## src/rtl/mole_judge_pkg.sv

```systemverilog
// Shared definitions for the whack-a-mole judge: game state encoding, lives width
// and the default button debounce length.
package mole_judge_pkg;

  typedef enum logic [1:0] {
    ST_IDLE  = 2'd0,
    ST_PLAY  = 2'd1,
    ST_PAUSE = 2'd2,
    ST_OVER  = 2'd3
  } state_t;

  localparam int LIVES_W          = 4;
  localparam int DEBOUNCE_DEFAULT = 500000;

endpackage

```

## src/rtl/btn_debounce.sv

```systemverilog
// Two-flop synchronizer plus level debouncer for one raw button.
// The press pulse appears DEBOUNCE+2 cycles after a clean raw rising edge.
module btn_debounce
  import mole_judge_pkg::*;
#(
  parameter int DEBOUNCE = DEBOUNCE_DEFAULT
) (
  input  logic clk,
  input  logic rst,
  input  logic raw,
  output logic level,
  output logic press
);

  localparam int CNT_W = (DEBOUNCE > 1) ? $clog2(DEBOUNCE) : 1;

  logic             sync1_q, sync2_q;
  logic [CNT_W-1:0] cnt_q, cnt_d;
  logic             level_q, level_d;
  logic             press_q, press_d;

  // The counter only runs while the synchronized input disagrees with the accepted
  // level, so any glitch shorter than DEBOUNCE cycles restarts it from zero.
  always_comb begin
    cnt_d   = '0;
    level_d = level_q;
    press_d = 1'b0;
    if (sync2_q != level_q) begin
      if (cnt_q == CNT_W'(DEBOUNCE - 1)) begin
        level_d = sync2_q;
        press_d = sync2_q;
      end else begin
        cnt_d = cnt_q + 1'b1;
      end
    end
  end

  always_ff @(posedge clk or posedge rst) begin
    if (rst) begin
      sync1_q <= 1'b0;
      sync2_q <= 1'b0;
      cnt_q   <= '0;
      level_q <= 1'b0;
      press_q <= 1'b0;
    end else begin
      sync1_q <= raw;
      sync2_q <= sync1_q;
      cnt_q   <= cnt_d;
      level_q <= level_d;
      press_q <= press_d;
    end
  end

  assign level = level_q;
  assign press = press_q;

endmodule

```

## src/rtl/mole_judge.sv

```systemverilog
// Player-side judge: conditions the buttons, scores hits and charges penalties,
// and runs the IDLE/PLAY/PAUSE/OVER game state that freezes the hole FSMs.
module mole_judge
  import mole_judge_pkg::*;
#(
  parameter int N_HOLES  = 4,
  parameter int DEBOUNCE = DEBOUNCE_DEFAULT,
  parameter int LIVES    = 3,
  parameter int SCORE_W  = 8
) (
  input  logic               clk,
  input  logic               rst,
  input  logic [N_HOLES-1:0] btn,
  input  logic               start_btn,
  input  logic               pause_btn,
  input  logic [N_HOLES-1:0] mouse,
  input  logic [N_HOLES-1:0] fail,
  output logic [N_HOLES-1:0] hit,
  output logic               keep,
  output logic [SCORE_W-1:0] score,
  output logic [LIVES_W-1:0] lives,
  output logic               game_over,
  output logic               playing
);

  localparam int PC_W = $clog2(2 * N_HOLES + 1);

  logic [N_HOLES-1:0] hole_press;
  logic               start_press, pause_press;

  for (genvar g = 0; g < N_HOLES; g++) begin : g_hole
    btn_debounce #(.DEBOUNCE(DEBOUNCE)) u_db (
      .clk(clk), .rst(rst), .raw(btn[g]), .level(), .press(hole_press[g])
    );
  end

  btn_debounce #(.DEBOUNCE(DEBOUNCE)) u_db_start (
    .clk(clk), .rst(rst), .raw(start_btn), .level(), .press(start_press)
  );

  btn_debounce #(.DEBOUNCE(DEBOUNCE)) u_db_pause (
    .clk(clk), .rst(rst), .raw(pause_btn), .level(), .press(pause_press)
  );

  state_t             state_q, state_d;
  logic [N_HOLES-1:0] fail_q, fail_prev_q, miss;
  logic [N_HOLES-1:0] hits, wrong;
  logic [N_HOLES-1:0] hit_q, hit_d;
  logic [SCORE_W-1:0] score_q, score_d;
  logic [SCORE_W:0]   score_sum;
  logic [LIVES_W-1:0] lives_q, lives_d;
  logic [PC_W-1:0]    hit_cnt, pen_cnt;
  logic               keep_q, playing_q, game_over_q;

  always_comb begin
    miss    = fail_q & ~fail_prev_q;
    hits    = hole_press & mouse;
    wrong   = hole_press & ~mouse;
    hit_cnt = '0;
    pen_cnt = '0;
    for (int i = 0; i < N_HOLES; i++) begin
      hit_cnt = hit_cnt + PC_W'(hits[i]);
      pen_cnt = pen_cnt + PC_W'(wrong[i]) + PC_W'(miss[i]);
    end
    score_sum = {1'b0, score_q} + (SCORE_W + 1)'(hit_cnt);

    state_d = state_q;
    score_d = score_q;
    lives_d = lives_q;
    hit_d   = '0;
    unique case (state_q)
      ST_IDLE, ST_OVER: begin
        if (start_press) begin
          state_d = ST_PLAY;
          score_d = '0;
          lives_d = LIVES_W'(LIVES);
        end
      end
      ST_PLAY: begin
        score_d = score_sum[SCORE_W] ? '1 : score_sum[SCORE_W-1:0];
        if (16'(pen_cnt) >= 16'(lives_q)) lives_d = '0;
        else                              lives_d = lives_q - LIVES_W'(pen_cnt);
        // Penalties land before a same-cycle pause; running out of lives beats pausing.
        if (lives_d == '0)    state_d = ST_OVER;
        else if (pause_press) state_d = ST_PAUSE;
        // Hits still score on the way out of PLAY, but the pulse is dropped once keep rises.
        hit_d = (state_d == ST_PLAY) ? hits : '0;
      end
      ST_PAUSE: begin
        if (pause_press) state_d = ST_PLAY;
      end
      default: state_d = ST_IDLE;
    endcase
  end

  always_ff @(posedge clk or posedge rst) begin
    if (rst) begin
      state_q     <= ST_IDLE;
      fail_q      <= '0;
      fail_prev_q <= '0;
      hit_q       <= '0;
      score_q     <= '0;
      lives_q     <= LIVES_W'(LIVES);
      keep_q      <= 1'b1;
      playing_q   <= 1'b0;
      game_over_q <= 1'b0;
    end else begin
      state_q     <= state_d;
      fail_q      <= fail;
      fail_prev_q <= fail_q;
      hit_q       <= hit_d;
      score_q     <= score_d;
      lives_q     <= lives_d;
      keep_q      <= (state_d != ST_PLAY);
      playing_q   <= (state_d == ST_PLAY);
      game_over_q <= (state_d == ST_OVER);
    end
  end

  assign hit       = hit_q;
  assign keep      = keep_q;
  assign score     = score_q;
  assign lives     = lives_q;
  assign game_over = game_over_q;
  assign playing   = playing_q;

endmodule

```

## config.mk

```make
export PLATFORM = ihp-sg13g2
export DESIGN_NAME = mole_judge
export DESIGN_NICKNAME = d
export VERILOG_FILES = /design/src/rtl/mole_judge_pkg.sv /design/src/rtl/btn_debounce.sv /design/src/rtl/mole_judge.sv
export SDC_FILE = /design/constraint.sdc
export NUM_CORES = 1
export LEC_CHECK = 0
export ABC_CLOCK_PERIOD_IN_PS = 6000
export BUFFER_PORTS_ARGS = -buffer_cell sg13g2_buf_4
export CORE_MARGIN = 20
export CORE_UTILIZATION = 54
export CTS_CLUSTER_SIZE = 7
export DETAILED_ROUTE_END_ITERATION = 8
export PLACE_DENSITY = 0.72
export SYNTH_ARGS = -nofsm -noshare
export SYNTH_HDL_FRONTEND = slang
export SYNTH_SLANG_ARGS = --single-unit
export TNS_END_PERCENT = 10
```

## constraint.sdc

```tcl
create_clock -name clk -period 6 [get_ports clk]
set_input_delay 0.3 -clock clk [delete_from_list [all_inputs] [get_ports clk]]
set_output_delay 0.3 -clock clk [all_outputs]
set_load 0.01 [all_outputs]
```

[Word level (Yosys, flattened, before mapping)]
Index checks and enable logic that the tools add are counted.
Storage, ports and cells
  register bits after elaboration: 167
  latch bits: 0
  memory bits (writable): 0
  bits in read-only memories: 0
  input bits: 16
  logic and storage cells: 133
  memories: 0
Cells by class
  $add $sub $neg: 18
  multipliers: 0
  divide/modulo/power cells: 0
  $lt $le $gt $ge: 1
  equal/unequal tests: 20
  shift-type cells: 0
  muxes and demuxes: 39
  bitwise gates (word level): 5
  reductions and logical operators: 11
Operators with widths (count)
  19-bit two-way mux: 12
  19-bit by 1-bit adder with 19-bit output (second input constant): 6
  19-bit == test (second input constant): 6
  4-bit two-way mux: 5
  4-bit by 1-bit adder with 4-bit output: 4
  8-bit two-way mux: 2
  8-bit case mux with 2 select lines: 1
  2-bit AND reduction: 7
  4-bit bitwise AND: 3
  1-bit two-way mux: 12
  2-bit two-way mux: 5
  8-bit by 4-bit adder with 9-bit output: 1
  3-bit by 1-bit adder with 4-bit output: 2
  4-bit NOT: 2
  4-bit case mux with 2 select lines: 1
  2-bit by 1-bit adder with 3-bit output: 2
  2-bit by 1-bit == test with 1-bit output (second input constant): 3
  2-bit == test (second input constant): 3
  1-bit != test: 6
  2-bit case mux with 3 select lines: 1
  1-bit by 1-bit adder with 2-bit output: 2
  4-bit greater-or-equal comparator: 1
  4-bit zero test: 1
  2-bit by 1-bit != test with 1-bit output (second input constant): 2
  other kinds (4): 4

[Logic depth before layout (Yosys ltp)]
Gate-level depths: netlist (run 1).
  word-level depth: 18
  mapped depth: 13
  gate-level depth less buffers: 10

[By module]
A second synthesis (run 1) with hierarchy kept.
Unflattened totals
  cells, all modules: 882
  area, all modules: 15449.5 µm²
By module, submodules not included
  btn_debounce: times used 6, cells each 108, area an instance 2012.2 µm², sequential area each 1126.7 µm²
  mole_judge: times used 1, cells each 234, area an instance 3376.5 µm², sequential area each 1420.7 µm²

[Worst setup path after synthesis (run 1)]
Ideal clock, no wire load.
  path type: input-to-reg
  from: in mouse[2]
  to: reg hit_q[0] (netlist: hit[0])
  library setup time: 0.132 ns
  arrival: 1.859 ns
  required time: 5.868 ns
  slack: 4.009 ns
  cell stages on the path: 11
  buffers on the path: 1
  cells stage by stage: nor2b_2 -> xnor2_1 -> xnor2_1 -> xnor2_1 -> and4_1 -> or4_2 -> nor4_2 -> a221oi_1 -> buf_4 -> nand3_1 -> nor3_1
On the way
  word-level cells in the longest chain between the ends: 15
Ends and longest elaborated chain
  start: declaration: RTL line mole_judge.sv:16  | input logic [N_HOLES-1:0] mouse,
  4-bit NOT (*): RTL line mole_judge.sv:58  | wrong = hole_press & ~mouse;
  4-bit bitwise AND (*): RTL line mole_judge.sv:58
  4-bit by 1-bit adder with 4-bit output (*) (4 in series): RTL line mole_judge.sv:63  | pen_cnt = pen_cnt + PC_W'(wrong[i]) + PC_W'(miss[i]);
  4-bit subtractor / 4-bit greater-or-equal comparator (equally long branches): RTL line mole_judge.sv:82, mole_judge.sv:81
  4-bit two-way mux (*): RTL line mole_judge.sv:81  | if (16'(pen_cnt) >= 16'(lives_q)) lives_d = '0;
  4-bit two-way mux (*): RTL line mole_judge.sv:71  | unique case (state_q)
  4-bit zero test (*): RTL line mole_judge.sv:84  | if (lives_d == '0) state_d = ST_OVER;
  2-bit two-way mux (*): RTL line mole_judge.sv:84
  2-bit two-way mux (*): RTL line mole_judge.sv:71
  2-bit by 1-bit == test with 1-bit output (*): RTL line mole_judge.sv:87  | hit_d = (state_d == ST_PLAY) ? hits : '0;
  4-bit two-way mux (*): RTL line mole_judge.sv:87
  4-bit two-way mux (*): RTL line mole_judge.sv:71
  named net hit_d[0]: RTL line mole_judge.sv:48  | logic [N_HOLES-1:0] hit_q, hit_d;
  end signal: assignment: RTL line mole_judge.sv:111  | hit_q <= hit_d;
  end: declaration: RTL line mole_judge.sv:48
The timed path passes the listed nets; every way through them passes the cells marked *. The select of a mux whose other input is x is not followed.
A chain may end at the register's enable or synchronous reset.

[Worst setup path in the final report (run 1)]
  from: reg fail_prev_q[3]
  to: reg hit_q[3] (netlist: hit[3])
On the way
  word-level cells in the longest chain between the ends: 12
Ends and longest elaborated chain
  start: declaration: RTL line mole_judge.sv:46  | logic [N_HOLES-1:0] fail_q, fail_prev_q, miss;
  start signal: assignment: RTL line mole_judge.sv:110  | fail_prev_q <= fail_q;
  4-bit NOT (*): RTL line mole_judge.sv:56  | miss = fail_q & ~fail_prev_q;
  4-bit bitwise AND (*): RTL line mole_judge.sv:56
  4-bit by 1-bit adder with 4-bit output (*): RTL line mole_judge.sv:63
  4-bit subtractor / 4-bit greater-or-equal comparator (equally long branches): RTL line mole_judge.sv:82, mole_judge.sv:81
  4-bit two-way mux (*): RTL line mole_judge.sv:81
  4-bit two-way mux (*): RTL line mole_judge.sv:71
  4-bit zero test (*): RTL line mole_judge.sv:84
  2-bit two-way mux (*): RTL line mole_judge.sv:84
  2-bit two-way mux (*): RTL line mole_judge.sv:71
  2-bit by 1-bit == test with 1-bit output (*): RTL line mole_judge.sv:87
  4-bit two-way mux (*): RTL line mole_judge.sv:87
  4-bit two-way mux (*): RTL line mole_judge.sv:71
  named net hit_d[3]: RTL line mole_judge.sv:48
Marked as above.

==> impl_metrics.ini, run 1 <==
[synth]
yosysMostFrequentCell = dfrbpq_1
yosysTopAreaCell = dfrbpq_1
synth_top_flop_cell = dfrbpq_1
synth_commonest_cells = 167 x dfrbpq_1, 146 x nor2_1, 86 x nand2_1
synth_area_leaders = dfrbpq_1 56%, xnor2_1 7.5%, nor2_1 7.2%
synth-seq-area-share_pct = 55.8
syn_inst = 830
syn_area_mm2 = 0.0147
syn_area_per_cell_um2 = 17.7
yosys_register_bits = 167
synth_top_area_share_pct = 55.8
synth_fp_nets = 846
yosysUniqueCellTypes = 36
yosysWarnings = 1

[status]
outcome = finished, violations left
violations = max-fanout violations

[placement]
gp_congestion = 0.495
placed_cells = 870
dp_hpwl_um = 15600
io_buffers = 34

[global_routing]
grt_max_degree = 17
grt_pass1_wl_um = 35600
gr-total-overflow = 0
antenna_found_initial = 0
grt_usage_pct = 6.94
grt_pass1_vias = 5947

[clock_network]
htreeDepth = 5
postCtsSetupBuffers = 0
numCtsBuffers = 49
clockBufferDepth = 3
clkTransAtPathRegs_ns = 0.03
cts_tree = built
clk_latency_ns = 0.37
cts_root_buffer = buf_8
cts_resized = 0
clock-sinks = 167

[sta]
final.period_utilization_pct = 42.5
whs_ns = 0.0285
slew_headroom_pct = 83.6
fin_worst_skew_ns = 0.00551
setup_viol = 0
slew_violations = 0
min_period_ns = 2.55
drv_fanout = 1
worst_pin_slew_ns = 0.412
finalSetupTns_ns = 0
hold_viol = 0
rsz0062_at_grt = false
max_freq_mhz = 392

[drt]
drt_iter0_markers = 297
ant_nets = 0
viasPerCell = 6.31
dr.pass1.iters = 4
vias = 5904
drc = 0
routed_wirelength_um = 21300
wl_per_cell_um = 22.8

[critical_path]
start_kind = flip-flop
cp_max_fo = 8
startpoint = fail_prev_q[3]$_DFF_PP0_
worst_setup_path_end_kind = flip-flop
path_cells = nand2b_1, xnor2_1, xnor2_1, mux2_2, buf_1, and4_1, nor4_2, nor4_2, a221oi_1, nand3_1, nor3_1
crit_required_ns = 6.22
critPathMaxStageDelay_ns = 0.39
rr_startpoint = fail_prev_q[3]$_DFF_PP0_
critPathKind = reg -> reg
critPathArrivalTime_ns = 2.78
crit_slowest_cell = a221oi_1

[cells_and_area]
drive_above_1_share_pct = 10.6
stdcell_count = 935
antenna_cells = 0
area_delta_synth_final_pct = 14.8
fin_nets = 946
fill_cells = 1208

[power]
swShare_pct = 16.0
pwr-share-seq_pct = 54.8
intPower_mw = 2.39
p_comb_share_pct = 4.8
peakVddDrop_v = 0.00445
p_leak_nw = 702
power_switching_mw = 0.455
pwr-share-clk_pct = 40.4
power_density_mw_per_mm2 = 169

[worst_hold_path]
hp-class = in -> reg
worstHoldStart = btn[1]

[floorplanning]
core-area_mm2 = 0.0261
die_x_um = 205
rows = 42
ioPinCount = 35
n_tap_cell = 0
start_util_pct = 56.1
die_h_um = 205
die_area_mm2 = 0.0420

[flow_run]
max_cap_viol_count = 0
==> through the flow <==
step	utilization [%]	area (um2)	total power, mW	setup slack [ns]
floorplan	-	14700	1.67	2.65
global placement	58.0	15200	1.70	3.61
detailed placement	58.0	15200	1.70	3.46
CTS	64.0	16700	2.85	3.52
global route	64.4	16800	2.92	3.29
finish	64.4	16800	2.84	3.45
==> cells by family after synthesis <==
logic type             share of synthesized area [%]
AND/OR/NAND/NOR                                 22.8
flip-flops                                      55.8
XOR/XNOR                                        12.9
AO/OA/AOI/OAI                                   5.07
buffers and inverters                           3.24
multiplexers                                   0.260
==> final cells by class <==
type / instances / area, um2 / share of cell area (%)
inverter: 37 / 203 / 1.21
timing repair buffer: 79 / 902 / 5.35
sequential: 167 / 8180 / 48.6
multi-input combinational: 596 / 6010 / 35.7
clock inverter: 7 / 38.1 / 0.226
clock buffer: 49 / 1500 / 8.93
==> power by group through the flow <==
stage / Combinational, mW / Sequential [mW] / Clock [mW]
after floorplan: 0.0976 / 1.57 / 0
after global placement: 0.127 / 1.57 / 0
after detailed placement: 0.132 / 1.57 / 0
after CTS: 0.134 / 1.56 / 1.16
after global routing: 0.150 / 1.56 / 1.21
final: 0.136 / 1.56 / 1.15
==> metal layers <==
layer,vias up,global-route usage (%),wire [um]
Metal1,3081,-,-
Metal2,2690,18.2,11800
Metal3,133,10.3,8900
Metal4,0,0.179,685
Metal5,-,0,0
==> sequential cells by signal (all words and copies together), names as in the netlist <==
name                 flops
u_db_start.press         1
playing                  1
hit                      4
u_db_pause.cnt_q        19
g_hole.u_db.sync2_q      4
u_db_pause.sync1_q       1
u_db_start.sync2_q       1
u_db_pause.press         1
u_db_start.level         1
fail_q                   4
u_db_pause.sync2_q       1
u_db_start.cnt_q        19
fail_prev_q              4
score                    8
g_hole.u_db.press        4
g_hole.u_db.cnt_q       76
keep                     1
g_hole.u_db.level        4
lives                    4
state_q                  2
game_over                1
g_hole.u_db.sync1_q      4
u_db_start.sync1_q       1
u_db_pause.level         1
==> critical path: cells and delay by family, from the launching register on <==
kind	cells	cell delay, ns
simple gates	6	1.06
xor+xnor	2	0.41
compound gates	1	0.39
mux	1	0.25
flops	1	0.17
buf+inv	1	0.14
==> repair_timing <==
action	4_1_cts	5_1_grt
setup endpoints to repair	0	0
hold buffers	2	7
hold endpoints to repair	2	7
==> worst paths after layout <==
path,to,slack [ns],cells past startpoint
hold / removal,g_hole[1].u_db.sync1_q$_DFF_PP0_,0.03,1
setup reg to reg,hit[3]$_DFF_PP0_,3.45,11
setup / recovery,hit[3]$_DFF_PP0_,3.45,11
min in group asynchronous,g_hole[1].u_db.cnt_q[13]$_DFF_PP0_,0.29,2
hold reg to reg,g_hole[1].u_db.sync2_q$_DFF_PP0_,0.19,0
max in group asynchronous,u_db_pause.cnt_q[13]$_DFF_PP0_,4.51,7
==> cells in the final DEF, fill, tap and decap left out, types with 2 or more instances in the layout <==
master / synthesis / final
nor4_1: 13 / 13
nor3_1: 18 / 18
a21oi_1: 19 / 19
dfrbpq_1: 167 / 167
nor2_1: 146 / 146
a22oi_1: 5 / 5
o21ai_1: 37 / 37
a221oi_1: 8 / 8
nand3b_1: 2 / 2
nor4_2: 2 / 2
nand2_1: 86 / 86
buf_16: 0 / 16
and3_1: 6 / 6
buf_8: 2 / 33
inv_1: 36 / 43
nand2b_1: 25 / 25
nand3_1: 20 / 20
and2_1: 19 / 19
a21o_1: 4 / 4
buf_1: 25 / 36
xor2_1: 54 / 54
nand4_1: 22 / 22
nor2b_1: 6 / 6
buf_4: 2 / 34
and4_2: 2 / 2
nor2b_2: 5 / 5
or2_1: 3 / 3
dlygate4sd3_1: 0 / 9
and4_1: 11 / 11
xnor2_1: 76 / 76
or2_2: 2 / 2
(Power assumes the default switching activity.)
==> run 2: changes to the inputs <==
- ABC_AREA: not set -> 1
- ABC_CLOCK_PERIOD_IN_PS: 6000 -> 2200
- PLACE_DENSITY: 0.72 -> 0.75
- clock period: 6 -> 2.2 ns (I/O delays scaled with it)
==> run 2 against run 1 <==
  * Utilization grew 0.51 points
  * Worst hold slack gained 0.014 ns
  * Critical endpoint unchanged
  * Non-clock buffer count grew 3
  * Largest cell class unchanged
  * Combinational power grew 25%
  * Fmax grew 29%
  * Clock power grew to 2.7 times the previous value
  * The run still ends with max-fanout violations unresolved
  * Worst setup slack lost 3.2 ns
  * Cell count grew 7.3%
  * Critical path depth grew 8
  * Synthesized cell count grew 5.1%
  * Die area shrank 2.9%
  * Final area shrank 1.3%
==> impl_metrics.ini, run 2 <==
[status]
outcome = finished, violations left
violations = max-fanout violations

[clock_network]
clockBufferDepth = 3
clkTransAtPathRegs_ns = 0.02
cts_tree = built
clock-sinks = 167
htreeDepth = 5
numCtsBuffers = 49
cts_root_buffer = buf_8
clk_latency_ns = 0.38

[worst_hold_path]
hp-class = in -> async

[critical_path]
worst_setup_path_end_kind = flip-flop
rr_startpoint = fail_q[1]$_DFF_PP0_
crit_required_ns = 2.45
cp_max_fo = 4
start_kind = flip-flop
cp_num_buf_inv = 2
crit_family = simple AND/OR/NAND/NOR gates
critPathMaxStageDelay_ns = 0.21
crit_top_cell = nand3_1
startpoint = fail_q[1]$_DFF_PP0_
crit_slowest_cell = dfrbpq_1
critPathKind = reg -> reg
critPathArrivalTime_ns = 2.23
path_cells = nand2_2, nand2_1, nand3_1, nand3_1, nand3_1, nand3_1, nand3_1, nand2_2, xor2_1, nand2b_2, a21oi_1, nor2_2, nor2b_2, nand2_2, nand2_2, inv_2, nand3_1, buf_4, nor2_1
reg2reg_slack_ns = 0.21

[synth]
synth_top_area_share_pct = 57.8
synth-simple-area-share_pct = 31.1
synth_commonest_cells = 167 x dfrbpq_1, 148 x nor2_1, 110 x nor3_1
yosysUniqueCellTypes = 28
yosysWarnings = 1
yosysMostFrequentCell = dfrbpq_1
syn_inst = 872
synth_comb_area_leader = simple AND/OR/NAND/NOR gates
synth-xor-area-share_pct = 2.36
synth_area_leaders = dfrbpq_1 58%, nor2_1 7.6%, nor3_1 7.1%
yosysTopAreaCell = dfrbpq_1
synth_top_flop_cell = dfrbpq_1
syn_area_mm2 = 0.0142
synth_compound_area_share_pct = 2.36
synthMuxAreaShare_pct = 0
syn_area_per_cell_um2 = 16.2
yosys_register_bits = 167
synth_fp_nets = 888
synth-seq-area-share_pct = 57.8

[drt]
wl_per_cell_um = 18.9
routed_wirelength_um = 19000
drt_iter0_markers = 211
viasPerCell = 5.62
drc = 0
ant_nets = 0
vias = 5636
dr.pass1.iters = 6

[floorplanning]
die_h_um = 202
rows = 42
start_util_pct = 55.3
die_x_um = 202
die_area_mm2 = 0.0408
n_tap_cell = 0
ioPinCount = 35
core-area_mm2 = 0.0256

[global_routing]
gr-total-overflow = 0
antenna_found_initial = 0
grt_max_degree = 17
grt_pass1_wl_um = 32200
grt_pass1_vias = 5845
grt_usage_pct = 6.44

[placement]
dp_hpwl_um = 13600
io_buffers = 34
gp_congestion = 0.503
place_ws_ns = 0.155

[cells_and_area]
antenna_cells = 0
largest-register = g_hole.u_db.cnt_q
area_delta_synth_final_pct = 17.5
layout_common_cells = 167 x dfrbpq_1, 147 x nor2_1, 110 x nor3_1
drive_above_1_share_pct = 22.8
utilization_pct = 64.9
fin_nets = 1014
top_regs = g_hole.u_db.cnt_q: 76 flops, u_db_pause.cnt_q: 19 flops, u_db_start.cnt_q: 19 flops
final_common_cell = dfrbpq_1
fill_cells = 1224
largest_reg_flops = 76

[power]
p_leak_nw = 675
peakVddDrop_v = 0.00950
power_density_mw_per_mm2 = 446

[sta]
fin_worst_skew_ns = 0.0236
rsz0062_at_grt = false
worst_pin_slew_ns = 0.279
finalSetupTns_ns = 0
hold_viol = 0
slew_headroom_pct = 88.9
max_freq_mhz = 504
setup_slack_ns = 0.215
setup_viol = 0
drv_fanout = 1
slew_violations = 0
min_period_ns = 1.99
final.period_utilization_pct = 90.2

[flow_run]
max_cap_viol_count = 0
-- run 2: logic make-up (layout without fill, tap and decap cells) --
kind of cell,Yosys count,in the layout
buffers and inverters,145,276
AOI/OAI and AO/OA,33,33
and+or+nand+nor,504,504
xor gates and xnor gates,23,23
DFF,167,167
-- run 2: final timing paths --
check,to,cells after the start
max,hit[3]$_DFF_PP0_,19
min,g_hole[2].u_db.cnt_q[13]$_DFF_PP0_,2
max reg2reg,hit[3]$_DFF_PP0_,19
min reg2reg,u_db_start.sync2_q$_DFF_PP0_,0
max in group asynchronous,u_db_start.cnt_q[13]$_DFF_PP0_,5
min in group clk,u_db_start.sync2_q$_DFF_PP0_,0
-- run 2: where the power goes --
part           internal, mW  switching, mW  total [mW]
sequential             4.11         0.0138        4.13
combinational        0.0673          0.103       0.170
clock                  2.16          0.963        3.13
total                  6.34           1.08        7.42
-- run 2: cell type report --
type	instances	area, um2	area share [%]
clock inverters	7	38.1	0.229
inverters	138	846	5.08
flip-flops and latches	167	8180	49.2
repair buffers	82	978	5.88
multi-input cells	560	5080	30.6
clock buffers	49	1500	9.05
-- run 2: routing by layer --
metal / global-route usage, % / wire length (um) / vias up / part of all wire, %
Metal1: - / - / 3147 / -
Metal2: 15.7 / 10200 / 2443 / 54
Metal4: 0 / 212 / 2 / 1.1
Metal3: 10.6 / 8550 / 44 / 45
Metal5: 0 / 1 / - / 0.0053
-- run 2: per-stage QoR --
| stage | power (mW) | hold slack (ns) | area (um2) | std cells |
|---|---|---|---|---|
| 2_1_floorplan | 4.27 | 0.142 | 14200 | 872 |
| 3_3_place_gp | 4.31 | 0.184 | 14800 | 932 |
| 3_5_place_dp | 4.31 | 0.184 | 14800 | 932 |
| 4_1_cts | 7.47 | 0.0226 | 16600 | 1002 |
| 5_1_grt | 7.63 | 0.0527 | 16600 | 1003 |
| 6_report | 7.42 | 0.0422 | 16600 | 1003 |
-- run 2: repair_timing --
| item | in CTS | in global routing |
|---|---|---|
| resized for setup | 0 | 4 |
| setup buffers | 0 | 1 |
| hold buffers | 14 | 0 |
| endpoints found under the hold margin | 14 | 0 |
| setup endpoints to repair | 0 | 4 |
==> run 3: changes to the inputs <==
- GPL_TIMING_DRIVEN: not set -> 0
- MAX_ROUTING_LAYER: not set -> Metal4
==> run 3 against run 2 <==
  * The flow still finishes with violations (max-fanout violations)
  * Count of clock-buffer cells in the layout did not move
  * Non-clock buffer count rose by 11
  * Sequential power barely moved
  * Clock skew fell by 0.017 ns
  * Critical endpoint is now u_db_start.cnt_q[18]$_DFF_PP0_
  * Register-to-register slack got worse by 0.02 ns
  * Largest cell class unchanged
  * Highest routed layer is now Metal4
  * Worst hold slack improved by 0.15 ns
==> impl_metrics.ini, run 3 (synthesized netlist as in run 2, its figures left out) <==
[status]
outcome = finished, violations left
violations = max-fanout violations

[global_routing]
grt_pass1_wl_um = 33700
antenna_found_initial = 0
grt_max_degree = 17
grt_pass1_vias = 5901
gr-total-overflow = 0
grt_usage_pct = 9.37

[worst_hold_path]
hp-class = reg -> reg

[sta]
drv_fanout = 1
setup_viol = 0
whs_ns = 0.190
finalSetupTns_ns = 0
hold_viol = 0
fin_worst_skew_ns = 0.00616
slew_violations = 0
min_period_ns = 2.01
final.period_utilization_pct = 91.3
worst_pin_slew_ns = 0.286
setup_slack_ns = 0.192
max_freq_mhz = 498
slew_headroom_pct = 88.6

[critical_path]
start_kind = flip-flop
cp_num_buf_inv = 9
critPathKind = reg -> reg
critPathMaxStageDelay_ns = 0.19
cp_max_fo = 4
crit_slowest_cell = dfrbpq_1
crit_family = simple AND/OR/NAND/NOR gates
worst_setup_path_end_kind = flip-flop
critPathArrivalTime_ns = 2.25
crit_top_cell = inv_2
crit_required_ns = 2.44

[power]
peakVddDrop_v = 0.00808
p_total_mw = 7.44
power_density_mw_per_mm2 = 445
p_leak_nw = 667

[placement]
placed_area_mm2 = 0.0149
gp_congestion = 0.625
dp_hpwl_um = 14400
io_buffers = 34
place_ws_ns = 0.127
placed_cells = 942

[cells_and_area]
fin_nets = 1025
final_common_cell = dfrbpq_1
area_delta_synth_final_pct = 18.2
drive_above_1_share_pct = 23.0
multi_input_area_mm2 = 0.00509
largest-register = g_hole.u_db.cnt_q
layout_common_cells = 165 x dfrbpq_1, 147 x nor2_1, 110 x nor3_1
utilization_pct = 65.3
antenna_cells = 0
fin_area_mm2 = 0.0167
top_regs = g_hole.u_db.cnt_q: 76 flops, u_db_pause.cnt_q: 19 flops, u_db_start.cnt_q: 19 flops
stdcell_count = 1014
regArea_mm2 = 0.00818
fill_cells = 1228
largest_reg_flops = 76

[drt]
drt_iter0_markers = 225
dr.pass1.iters = 4
drc = 0
ant_nets = 0
routed_wirelength_um = 20300
wl_per_cell_um = 20.0
vias = 5736
viasPerCell = 5.66

[clock_network]
cts_root_buffer = buf_8
clkTransAtPathRegs_ns = 0.03
cts_tree = built
numCtsBuffers = 49
clk_latency_ns = 0.37
clock-sinks = 167
htreeDepth = 5
clockBufferDepth = 3

[floorplanning]
n_tap_cell = 0
die_x_um = 202
start_util_pct = 55.3
die_area_mm2 = 0.0408
ioPinCount = 35
die_h_um = 202
rows = 42
core-area_mm2 = 0.0256

[flow_run]
max_cap_viol_count = 0
run 3: layout make-up:
cell class              instances  area share (%)
multi-input cells             560            30.4
repair buffers                 86            6.01
clock buffers                  49            8.99
inverters                     138            5.05
flip-flops and latches        167            48.9
plain buffers                   7           0.347
clock inverters                 7           0.228
run 3: what timing repair did:
action,4_1_cts,5_1_grt
resized for setup,0,8
setup endpoints to repair,0,13
hold buffers,14,0
hold endpoints to repair,14,0
setup buffers,0,2
run 3: final timing paths:
| path | cells past startpoint | start | end | slack [ns] |
|---|---|---|---|---|
| max in group asynchronous | 6 | rst | u_db_pause.cnt_q[1]$_DFF_PP0_ | 1.34 |
| worst max register to register | 28 | u_db_start.cnt_q[0]$_DFF_PP0_ | u_db_start.cnt_q[18]$_DFF_PP0_ | 0.19 |
| worst min register to register | 0 | g_hole[2].u_db.sync1_q$_DFF_PP0_ | g_hole[2].u_db.sync2_q$_DFF_PP0_ | 0.19 |
| worst min-delay path | 0 | g_hole[2].u_db.sync1_q$_DFF_PP0_ | g_hole[2].u_db.sync2_q$_DFF_PP0_ | 0.19 |
| worst max-delay path | 28 | u_db_start.cnt_q[0]$_DFF_PP0_ | u_db_start.cnt_q[18]$_DFF_PP0_ | 0.19 |
| min in group asynchronous | 4 | rst | g_hole[0].u_db.press$_DFF_PP0_ | 0.24 |
run 3: routing by layer:
| metal | GRT usage, % | vias to the layer above | wire length [um] |
|---|---|---|---|
| Metal5 | - | - | 0 |
| Metal4 | 0 | 0 | 364 |
| Metal3 | 10.8 | 66 | 8840 |
| Metal2 | 16.9 | 2505 | 11000 |
| Metal1 | - | 3165 | - |
run 3: power breakdown:
| part | total (mW) | internal [mW] | switching, mW |
|---|---|---|---|
| combinational | 0.176 | 0.0701 | 0.106 |
| clock | 3.14 | 2.16 | 0.977 |
| sequential | 4.13 | 4.11 | 0.0146 |
